==> config.mk <==
export PLATFORM = ihp-sg13g2
export DESIGN_NAME = mem_bridge
export DESIGN_NICKNAME = d
export VERILOG_FILES = /design/src/rtl/mem_bridge.sv
export SDC_FILE = /design/constraint.sdc
export NUM_CORES = 1
export LEC_CHECK = 0
export BUFFER_PORTS_ARGS = -buffer_cell sg13g2_buf_2
export CORE_ASPECT_RATIO = 1.4
export CORE_UTILIZATION = 30
export DETAILED_ROUTE_END_ITERATION = 6
export PLACE_DENSITY = 0.5
export SETUP_SLACK_MARGIN = 0.02
export SLEW_MARGIN = 20
export SYNTH_ARGS = -nofsm -noshare
export SYNTH_HDL_FRONTEND = slang
export SYNTH_SLANG_ARGS = --single-unit
==> constraint.sdc <==
create_clock -name I_clk -period 3.55 [get_ports I_clk]
set_clock_uncertainty 0.1 [all_clocks]
set_input_delay 0.1775 -clock I_clk [delete_from_list [all_inputs] [get_ports I_clk]]
set_output_delay 0.1775 -clock I_clk [all_outputs]
set_load 0.05 [all_outputs]
==> src/rtl/mem_bridge.sv <==
// mem_bridge: turns 8/16-bit memory requests into byte accesses on a fixed-wait-state SRAM.
// Optional build macro ALIGN_CHECK_EN rejects size 0/3 and odd-address words with O_error.
module mem_bridge #(
    parameter int ADDR_WIDTH  = 16,
    parameter int WAIT_STATES = 1
) (
    input  logic                  I_clk,
    input  logic                  I_reset,
    input  logic                  I_exec,
    input  logic                  I_write,
    input  logic [1:0]            I_size,
    input  logic [15:0]           I_addr,
    input  logic [15:0]           I_data,
    output logic [15:0]           O_data,
    output logic                  O_data_ready,
    output logic                  O_ready,
`ifdef ALIGN_CHECK_EN
    output logic                  O_error,
`endif
    output logic [ADDR_WIDTH-1:0] O_sram_addr,
    output logic                  O_sram_oe,
    output logic                  O_sram_we,
    output logic [7:0]            O_sram_data,
    input  logic [7:0]            I_sram_data
);

    typedef enum logic [1:0] {
        IDLE = 2'd0,
        LO   = 2'd1,
        HI   = 2'd2,
        DONE = 2'd3
    } state_t;

    state_t                  state_q, state_d;
    logic [3:0]              wait_q, wait_d;
    logic [15:0]             rdata_q, rdata_d;
    logic                    write_q, write_d;
    logic                    word_q, word_d;
    logic [ADDR_WIDTH-1:0]   addr_q, addr_d;
    logic [15:0]             wdata_q, wdata_d;
`ifdef ALIGN_CHECK_EN
    logic                    err_q, err_d;
`endif

    logic                    req_word;
    logic                    req_bad;
    logic                    access_last;
    logic                    in_access;

    always_comb begin
        req_word    = (I_size == 2'd2) || (I_size == 2'd3);
        req_bad     = 1'b0;
`ifdef ALIGN_CHECK_EN
        req_bad     = (I_size == 2'd0) || (I_size == 2'd3) ||
                      ((I_size == 2'd2) && I_addr[0]);
`endif
        access_last = (wait_q == 4'(WAIT_STATES));
    end

    always_comb begin
        state_d = state_q;
        wait_d  = wait_q;
        rdata_d = rdata_q;
        write_d = write_q;
        word_d  = word_q;
        addr_d  = addr_q;
        wdata_d = wdata_q;
`ifdef ALIGN_CHECK_EN
        err_d   = err_q;
`endif
        case (state_q)
            IDLE, DONE: begin
                if (I_exec) begin
                    write_d = I_write;
                    word_d  = req_word;
                    addr_d  = I_addr[ADDR_WIDTH-1:0];
                    wdata_d = I_data;
                    wait_d  = 4'd0;
`ifdef ALIGN_CHECK_EN
                    err_d   = req_bad;
`endif
                    if (req_bad) begin
                        // Rejected requests skip the SRAM entirely; a rejected read returns zero.
                        state_d = DONE;
                        if (!I_write) begin
                            rdata_d = 16'h0000;
                        end
                    end else begin
                        state_d = LO;
                    end
                end else begin
                    state_d = IDLE;
                end
            end
            LO: begin
                if (access_last) begin
                    wait_d = 4'd0;
                    if (!write_q) begin
                        rdata_d[7:0] = I_sram_data;
                        if (!word_q) begin
                            rdata_d[15:8] = 8'h00;
                        end
                    end
                    state_d = word_q ? HI : DONE;
                end else begin
                    wait_d = wait_q + 4'd1;
                end
            end
            HI: begin
                if (access_last) begin
                    wait_d = 4'd0;
                    if (!write_q) begin
                        rdata_d[15:8] = I_sram_data;
                    end
                    state_d = DONE;
                end else begin
                    wait_d = wait_q + 4'd1;
                end
            end
            default: begin
                state_d = IDLE;
            end
        endcase
    end

    // Control state and the visible read-data register take the reset.
    always_ff @(posedge I_clk) begin
        if (I_reset) begin
            state_q <= IDLE;
            wait_q  <= 4'd0;
            rdata_q <= 16'h0000;
`ifdef ALIGN_CHECK_EN
            err_q   <= 1'b0;
`endif
        end else begin
            state_q <= state_d;
            wait_q  <= wait_d;
            rdata_q <= rdata_d;
`ifdef ALIGN_CHECK_EN
            err_q   <= err_d;
`endif
        end
    end

    // Latched request fields are only observed outside IDLE, so they need no reset.
    always_ff @(posedge I_clk) begin
        write_q <= write_d;
        word_q  <= word_d;
        addr_q  <= addr_d;
        wdata_q <= wdata_d;
    end

    always_comb begin
        in_access    = (state_q == LO) || (state_q == HI);
        O_ready      = (state_q == IDLE) || (state_q == DONE);
        O_data       = rdata_q;
        O_data_ready = (state_q == DONE) && !write_q;
        O_sram_oe    = in_access && !write_q;
        O_sram_we    = in_access && write_q;
        O_sram_addr  = '0;
        O_sram_data  = 8'h00;
        if (state_q == LO) begin
            O_sram_addr = addr_q;
            O_sram_data = wdata_q[7:0];
        end else if (state_q == HI) begin
            O_sram_addr = addr_q + {{(ADDR_WIDTH-1){1'b0}}, 1'b1};
            O_sram_data = wdata_q[15:8];
        end
`ifdef ALIGN_CHECK_EN
        O_error      = (state_q == DONE) && err_q;
`endif
    end

endmodule

==> results of run 1 <==
## final timing paths
kind              start   endpoint  slack (ns)  cells after the start
min reg2reg   O_data[0]  O_data[0]        0.20                      2
max reg2reg  state_q[0]  addr_q[9]        1.76                      6
max          state_q[0]  addr_q[9]        1.76                      6
min             I_reset  O_data[9]        0.08                      2
## flip-flops by register name, summed over array words and instances, names as in the netlist
name / count
O_data: 16
word_q: 1
wdata_q: 16
state_q: 2
write_q: 1
wait_q: 4
addr_q: 16
## cell families after synthesis
group / synth area share (%)
AND/OR/NAND/NOR: 15.6
flip-flops: 52.6
AO/OA/AOI/OAI: 9.24
multiplexers: 12.2
buffers and inverters: 6.92
XOR/XNOR: 3.34
other: 0.139
## placed cells by master, fill, tap and decap left out
| cell | count |
|---|---|
| and2_1 | 2 |
| or4_1 | 1 |
| buf_2 | 88 |
| o21ai_1 | 13 |
| nand2b_1 | 4 |
| buf_8 | 9 |
| xnor2_1 | 10 |
| nor4_1 | 5 |
| nor3_2 | 1 |
| nor2b_1 | 4 |
| nand2_1 | 21 |
| buf_1 | 14 |
| a22oi_1 | 11 |
| and3_1 | 1 |
| or3_1 | 2 |
| nand3_1 | 6 |
| dfrbpq_1 | 56 |
| nor4_2 | 2 |
| nand3b_1 | 2 |
| inv_1 | 18 |
| nor3_1 | 2 |
| inv_4 | 1 |
| or2_1 | 1 |
| tiehi | 56 |
| nand4_1 | 13 |
| nor2_1 | 20 |
| xor2_1 | 2 |
| nand2_2 | 1 |
| a21oi_1 | 27 |
| mux2_1 | 35 |
## metal layers
layer / part of all wire [%] / routed length (µm) / global-route usage [%] / vias up
Metal3: 44 / 4660 / 8.13 / 13
Metal5: 0 / 0 / 0 / -
Metal2: 55 / 5810 / 13.4 / 956
Metal1: - / - / - / 1262
Metal4: 0.99 / 105 / 0 / 0
## through the flow
step | area, µm² | std cells | setup slack, ns | power, mW | hold slack, ns
final | 6480 | 428 | 1.76 | 1.64 | 0.0752
after global routing | 6480 | 428 | 1.64 | 1.71 | 0.0646
after CTS | 6480 | 428 | 1.74 | 1.66 | 0.0651
after detailed placement | 6270 | 419 | 1.75 | 1.32 | 0.192
after global placement | 6270 | 419 | 1.77 | 1.31 | 0.187
after floorplan | 5620 | 333 | 2.03 | 1.24 | 0.130
## worst max-delay path: cells and delay by family, from the launching register on
family | cells | cell delay, ns
xor gates and xnor gates | 1 | 0.36
buffers and inverters | 3 | 0.62
DFF | 1 | 0.26
muxes | 1 | 0.21
and+or+nand+nor | 1 | 0.12
## area by class of cell
type | instances | area share (%)
flip-flops and latches | 56 | 42.4
tie cells | 56 | 6.27
clock buffers | 9 | 3.28
multi-input cells | 186 | 32.5
inverters | 19 | 1.68
repair buffers | 102 | 13.9
## report_power, final
group | switching [mW] | internal, mW
Sequential | 0.0482 | 0.954
Clock | 0.148 | 0.187
Combinational | 0.180 | 0.122
Total | 0.377 | 1.26
==> metrics.log, run 1 <==
INFO  metric register_area = about 0.0027 mm²
INFO  metric postCtsSetupRepairBufs = 0
INFO  metric worst_case_clock_buffer_depth = 2
INFO  metric power.static_leakage = 664 nW
INFO  metric ys_top_cells_by_count = dfrbpq_1 (56), mux2_1 (35), a21oi_1 (27)
INFO  metric finalSetupViolations = 0
INFO  metric worst_path_most_repeated_cell = buf_1
INFO  metric finalCoreUtilization = 38.6%
INFO  metric antenna_violating_nets_post_route = 0
INFO  metric cell_type_contributing_the_most_total_cell_area_after_synthesis = dfrbpq_1
INFO  metric maxClockFrequency = about 0.56 GHz
INFO  metric cts_root_buf = buf_8
INFO  metric power-per-cell-area = 253 mW/mm²
INFO  metric layout_cell_share_with_drive_strength_beyond_1 = 23.8%
INFO  metric drt-total-wl = ~11 mm
INFO  metric post-route-drc-count = 0
INFO  metric boundaryPins = 90
INFO  metric number_of_detailed_routing_iterations_run_before_antenna_repair = 4
INFO  metric worst_setup_path_end_kind = register
INFO  metric initial_utilization = 31.1%
INFO  metric yosys_warnings = 1
INFO  metric setup.worst_path.class = reg -> reg
INFO  metric critical_path_required = 3.51 ns
INFO  metric globalRouteTotalUtil = 5.22%
INFO  metric post_synth_num_cell_types = 31
INFO  metric cts-buffers-inserted = 9
INFO  metric routabilityCongestion = 0.517
INFO  metric hold_viol_final = 0
INFO  metric synthMostInstantiatedCell = dfrbpq_1
INFO  metric multi_input_comb_area = roughly 0.0021 mm²
INFO  metric crit_path_max_fanout = 8
INFO  metric rows = 40
INFO  metric pins_over_their_fanout_limit = 0
INFO  metric dr.first_iter.drc_count = 97
INFO  metric taps = 0
INFO  metric critical_path.cell_chain = xor2_1, inv_4, nand2_2, buf_1, buf_1, mux2_1
INFO  metric chip_height = 191 µm
INFO  metric chipWidth = about 150 µm
INFO  metric vdd.ir_drop.worst = 2.41 mV
INFO  metric rsz0062_at_grt = no
INFO  metric period_share = 50.4%
INFO  metric clock-sinks = 56
INFO  metric num-fill-cells = 1,100
INFO  metric outcome = finished, final reports clean
INFO  metric worst_setup_path_start_kind = register
INFO  metric worst-slew-pin-transition = about 0.44 ns
INFO  metric cts_hold_repair.buffers = 0
INFO  metric hold_path.class = in -> reg
INFO  metric largest_net_degree_at_the_start_of_global_routing = 9
INFO  metric drv.max_cap_violation_count = 0
INFO  metric dominant_synthesized_flop_cell = dfrbpq_1
INFO  metric wl_per_cell = 24.7 µm
INFO  metric post_synth_instance_area = 0.00522 mm²
INFO  metric max_slew_margin = between 80% and 90%
INFO  metric critPathArrivalTime = 1.75 ns
INFO  metric portBuffers = between 80 and 90
INFO  metric core-area = 0.0168 mm²
INFO  metric seq_area_frac_synth = 52.6%
INFO  metric critical_path.max_stage_delay = 0.36 ns
INFO  metric globalRoute.totalOverflow = 0
INFO  metric setup_tns = 0 ns
INFO  metric detailedPlacementHpwl = 8.46 mm
INFO  metric ctsResizeCount = 0
INFO  metric report.final.slew_viol_count = 0
INFO  metric postSynthCellCount = about 280
INFO  metric dieArea = ~0.028 mm²
INFO  metric area_growth_syn_to_layout = 24.1%
INFO  metric layout.nets = roughly 480
INFO  metric global_route_wire_length_before_repair = 15.9 mm
INFO  metric post-route-min-period = 1.79 ns
INFO  metric register_bit_total_from_synthesis = 56
INFO  metric synthesized_area_divided_by_synthesized_cell_count = 18.8 µm²
INFO  metric cpMaxStageDelayCell = xor2_1
INFO  metric antenna_found_initial = 0
INFO  metric top_cells_by_area_in_the_synthesized_netlist = dfrbpq_1 (53%), mux2_1 (12%), a21oi_1 (4.7%), nand2_1 (2.9%), nor2_1 (2.8%)
INFO  metric dr_total_vias = 2,231
INFO  metric worst_skew_pair.late_latency = 0.18 ns
INFO  metric cts_htree_levels = 3
INFO  metric cts.reportedPaths.clkPinSlew = around 0.03 ns
INFO  metric tritoncts = done
INFO  metric n_antenna_cell = 0
INFO  metric via_per_inst = 5.21
INFO  metric first_global_vias = 2,393
INFO  metric synth_top_area_share = between 50% and 60%
Note: power is estimated with default switching activity, not from simulation.
==> run 2: changes to the inputs <==
Settings changed: ABC_AREA from default to 1, PLACE_DENSITY 0.5 to 0.52.
Clock period 3.55 ns to 1.6 ns, I/O delays scaled along.
==> run 2 against run 1 <==
Compared with the run above: non-clock buffer count grew 59; critical path depth up 5; core utilization is 7.1 points higher; synthesized cell count is 7.9% higher; synthesized area fell by 6.1%; critical path type is now reg -> out; routed wire length is 1.9% higher; critical endpoint is now O_sram_addr[15]; first-iteration DRC count down 4.1%.
==> metrics.log, run 2 <==
INFO  metric core-area = 0.0159 mm² (-5.5%)
INFO  metric cts-buffers-inserted = 9 (unchanged)
INFO  metric hold_viol_final = 0 (unchanged)
INFO  metric power.static_leakage = 579 nW (-13%)
INFO  metric antenna_found_initial = 0 (unchanged)
INFO  metric number_of_detailed_routing_iterations_run_before_antenna_repair = 4 (unchanged)
INFO  metric first_global_vias = 2,588 (+8.1%)
INFO  metric worst-slew-pin-transition = 0.247 ns (-0.196 ns)
INFO  metric tritoncts = done
INFO  metric drv.max_cap_violation_count = 0 (unchanged)
INFO  metric rsz0062_at_grt = yes
INFO  metric crit_path_max_fanout = 5 (-3)
INFO  metric globalRouteTotalUtil = 5.60% (+0.38 points)
INFO  metric area_growth_syn_to_layout = 48.1%
INFO  metric register_bit_total_from_synthesis = 56 (unchanged)
INFO  metric post_synth_instance_area = 0.00490 mm² (-6.1%)
INFO  metric post_synth_num_cell_types = 22 (-29%)
INFO  metric grt-busiest-layer = Metal2
INFO  metric dr_total_vias = 2,451 (+9.9%)
INFO  metric post_dp_cell_area = 0.00618 mm² (-1.3%)
INFO  metric power-per-cell-area = 672 mW/mm² (+170%)
INFO  metric antenna_violating_nets_post_route = 0 (unchanged)
INFO  metric worst_skew_pair.late_latency = 0.18 ns (about the same)
INFO  metric pins_over_their_fanout_limit = 0 (unchanged)
INFO  metric boundaryPins = 90 (unchanged)
INFO  metric largest_net_degree_at_the_start_of_global_routing = 9 (unchanged)
INFO  metric layout_cell_share_with_drive_strength_beyond_1 = 25.0% (+1.1 points)
INFO  metric detailedPlacementHpwl = 8.35 mm (-1.3%)
INFO  metric finalSetupViolations = 0 (unchanged)
INFO  metric maxClockFrequency = 0.660 GHz
INFO  metric via_per_inst = 4.78 (-8.3%)
INFO  metric synthMostInstantiatedCell = dfrbpq_1
INFO  metric grtUsagemetal3 = 8.21% (+0.086 points)
INFO  metric outcome = finished, final reports clean
INFO  metric worst_case_clock_buffer_depth = 2 (unchanged)
INFO  metric metal4_usage = 0% (unchanged)
INFO  metric worst_setup_path_start_kind = register
INFO  metric post-route-min-period = around 1.5 ns
INFO  metric report.final.slew_viol_count = 0 (unchanged)
INFO  metric global_route_wire_length_before_repair = 16.5 mm (+3.9%)
INFO  metric hold_path.class = in -> reg
INFO  metric critical_path_required = 1.42 ns (-2.09 ns)
INFO  metric reg2reg_to = wdata_q[3]
INFO  metric hold_slack = 0.00914 ns (-0.0661 ns)
INFO  metric crit_start = state_q[0]
INFO  metric grt_use_metal2 = 14.9% (+1.5 points)
INFO  metric synth_top_area_share = 56.0% (+3.4 points)
INFO  metric chip_height = 186 µm (-2.5%)
INFO  metric yosys_warnings = 1 (unchanged)
INFO  metric routabilityCongestion = 0.497 (-3.9%)
INFO  metric dominant_synthesized_flop_cell = dfrbpq_1
INFO  metric layout_common_cells = buf_2 (86), tiehi (56), dfrbpq_1 (51), dlygate4sd3_1 (42), inv_1 (39)
INFO  metric worst_setup_path_end_kind = output port
INFO  metric worst_r2r_path_depth = 9 (+3)
INFO  metric hold-path-cell-count = 3 (+1)
INFO  metric setup.worst_path.class = reg -> out
INFO  metric cts_htree_levels = 3 (unchanged)
INFO  metric max_slew_margin = 90.2% (+7.8 points)
INFO  metric rows = 39 (-2.5%)
INFO  metric clock-sinks = 56 (unchanged)
INFO  metric crit_path_end = O_sram_addr[15]
INFO  metric globalRoute.totalOverflow = 0 (unchanged)
INFO  metric chipWidth = 143 µm (-2.4%)
INFO  metric most_common_library_cell_in_the_layout_ignoring_fill_and_taps = buf_2
INFO  metric dr.first_iter.drc_count = 93 (-4.1%)
INFO  metric taps = 0 (unchanged)
INFO  metric portBuffers = 88 (unchanged)
INFO  metric post-route-drc-count = 0 (unchanged)
INFO  metric layout.nets = 561 (+18%)
INFO  metric vdd.ir_drop.worst = 30.2 mV (+1200%)
INFO  metric cts.reportedPaths.clkPinSlew = 0.03 ns (about the same)
INFO  metric seq_area_frac_synth = 56.0% (+3.4 points)
INFO  metric worst-r2r-setup-slack = 0.14 ns (-1.62 ns)
INFO  metric postSynthCellCount = 300 (+7.9%)
INFO  metric regToRegStartpoint = state_q[0]
INFO  metric drt-total-wl = 10.8 mm (+1.9%)
INFO  metric period_share = 94.8%
INFO  metric initial_utilization = 30.9% (-0.22 points)
INFO  metric postLayoutCellArea = 0.00726 mm² (+12%)
INFO  metric synthesized_area_divided_by_synthesized_cell_count = 16.3 µm² (-13%)
INFO  metric critPathArrivalTime = 1.34 ns (-0.41 ns)
INFO  metric cts_root_buf = buf_8
INFO  metric n_antenna_cell = 0 (unchanged)
INFO  metric cell_type_contributing_the_most_total_cell_area_after_synthesis = dfrbpq_1
INFO  metric wl_per_cell = 21.0 µm (-15%)
INFO  metric top_cells_by_area_in_the_synthesized_netlist = dfrbpq_1 (56%), mux2_1 (7.0%), o21ai_1 (6.7%), nand2_1 (4.9%), nor2_1 (4.6%)
INFO  metric ys_top_cells_by_count = dfrbpq_1 (56), inv_1 (39), o21ai_1 (36)
INFO  metric dieArea = 0.0266 mm² (-4.8%)
-- run 2: cell types whose count changed in the layout (fill, tap and decap cells not counted), sizes merged, moves of 4 or more --
cell,change
nor3,+22
nand2,+14
inv,+22
nor2,+15
dlygate4sd3,+42
buf,+17
nor4,-5
xnor2,-10
a22oi,-11
nand4,-13
nand2b,-4
mux2,-16
o21ai,+23
-- run 2: worst max-delay path, stage by stage, from the launching register on --
cell and delay (ns):
dfrbpq_2 0.19, inv_4 0.03, nand3_1 0.10, nor2_2 0.09, nand3_1 0.08, buf_4 0.10, nor3_2 0.14, nand2_2 0.10
nor2_2 0.09, nand2_2 0.05, nor2b_2 0.09, buf_8 0.09
-- run 2: how the worst min path moves through the flow --
stage	end	startpoint
6_report	O_data[14]	I_sram_data[6]
5_1_grt	O_data[14]	I_sram_data[6]
4_1_cts	O_data[14]	I_sram_data[6]
3_5_place_dp	state_q[0]	I_reset
3_3_place_gp	state_q[0]	I_reset
2_1_floorplan	addr_q[11]	I_addr[11]
-- run 2: cells by family after synthesis --
kind of cell | Yosys count | synth area share [%]
flops | 56 | 56.0
compound gates | 60 | 11.1
buf+inv | 53 | 6.85
other cells | 1 | 0.148
simple gates | 111 | 18.9
mux | 19 | 7.04
-- run 2: metal layers --
layer	wire length, µm	part of all wire, %	vias to the layer above
Metal1	-	-	1399
Metal2	6310	59	1020
Metal3	4280	40	30
Metal4	183	1.7	2
Metal5	0	0	-
-- run 2: layout make-up --
cell class	instances	area (µm²)
Multi-Input combinational cell	190	1850
Fill cell	974	8590
Tie cell	56	406
Timing Repair Buffer	161	1810
Inverter	41	234
Sequential cell	56	2750
Clock buffer	9	212
-- run 2: repair_timing --
item                                    in CTS  in global routing
hold buffers                                42                  0
endpoints found under the hold margin       43                  0
gates cloned                                 0                  0
setup buffers                                3                  6
endpoints found under the setup margin       4                 10
pin swaps                                    5                  8
resized for setup                            5                 18
-- run 2: through the flow --
step	power [mW]	std cells	TNS [ns]	setup WS, ns	utilization [%]
4_1_cts	4.87	507	0	0.0215	45.1
6_report	4.88	513	0	0.0838	45.8
2_1_floorplan	3.56	355	0	0.0911	-
5_1_grt	5.14	513	-0.0671	-0.0422	45.8
3_3_place_gp	4.00	453	0	0.156	39.0
3_5_place_dp	4.01	453	0	0.142	39.0
-- run 2: report_power, final --
| group | total [mW] | switching (mW) | internal (mW) |
|---|---|---|---|
| clock network | 0.751 | 0.336 | 0.414 |
| logic | 1.58 | 0.968 | 0.609 |
| registers | 2.55 | 0.142 | 2.41 |
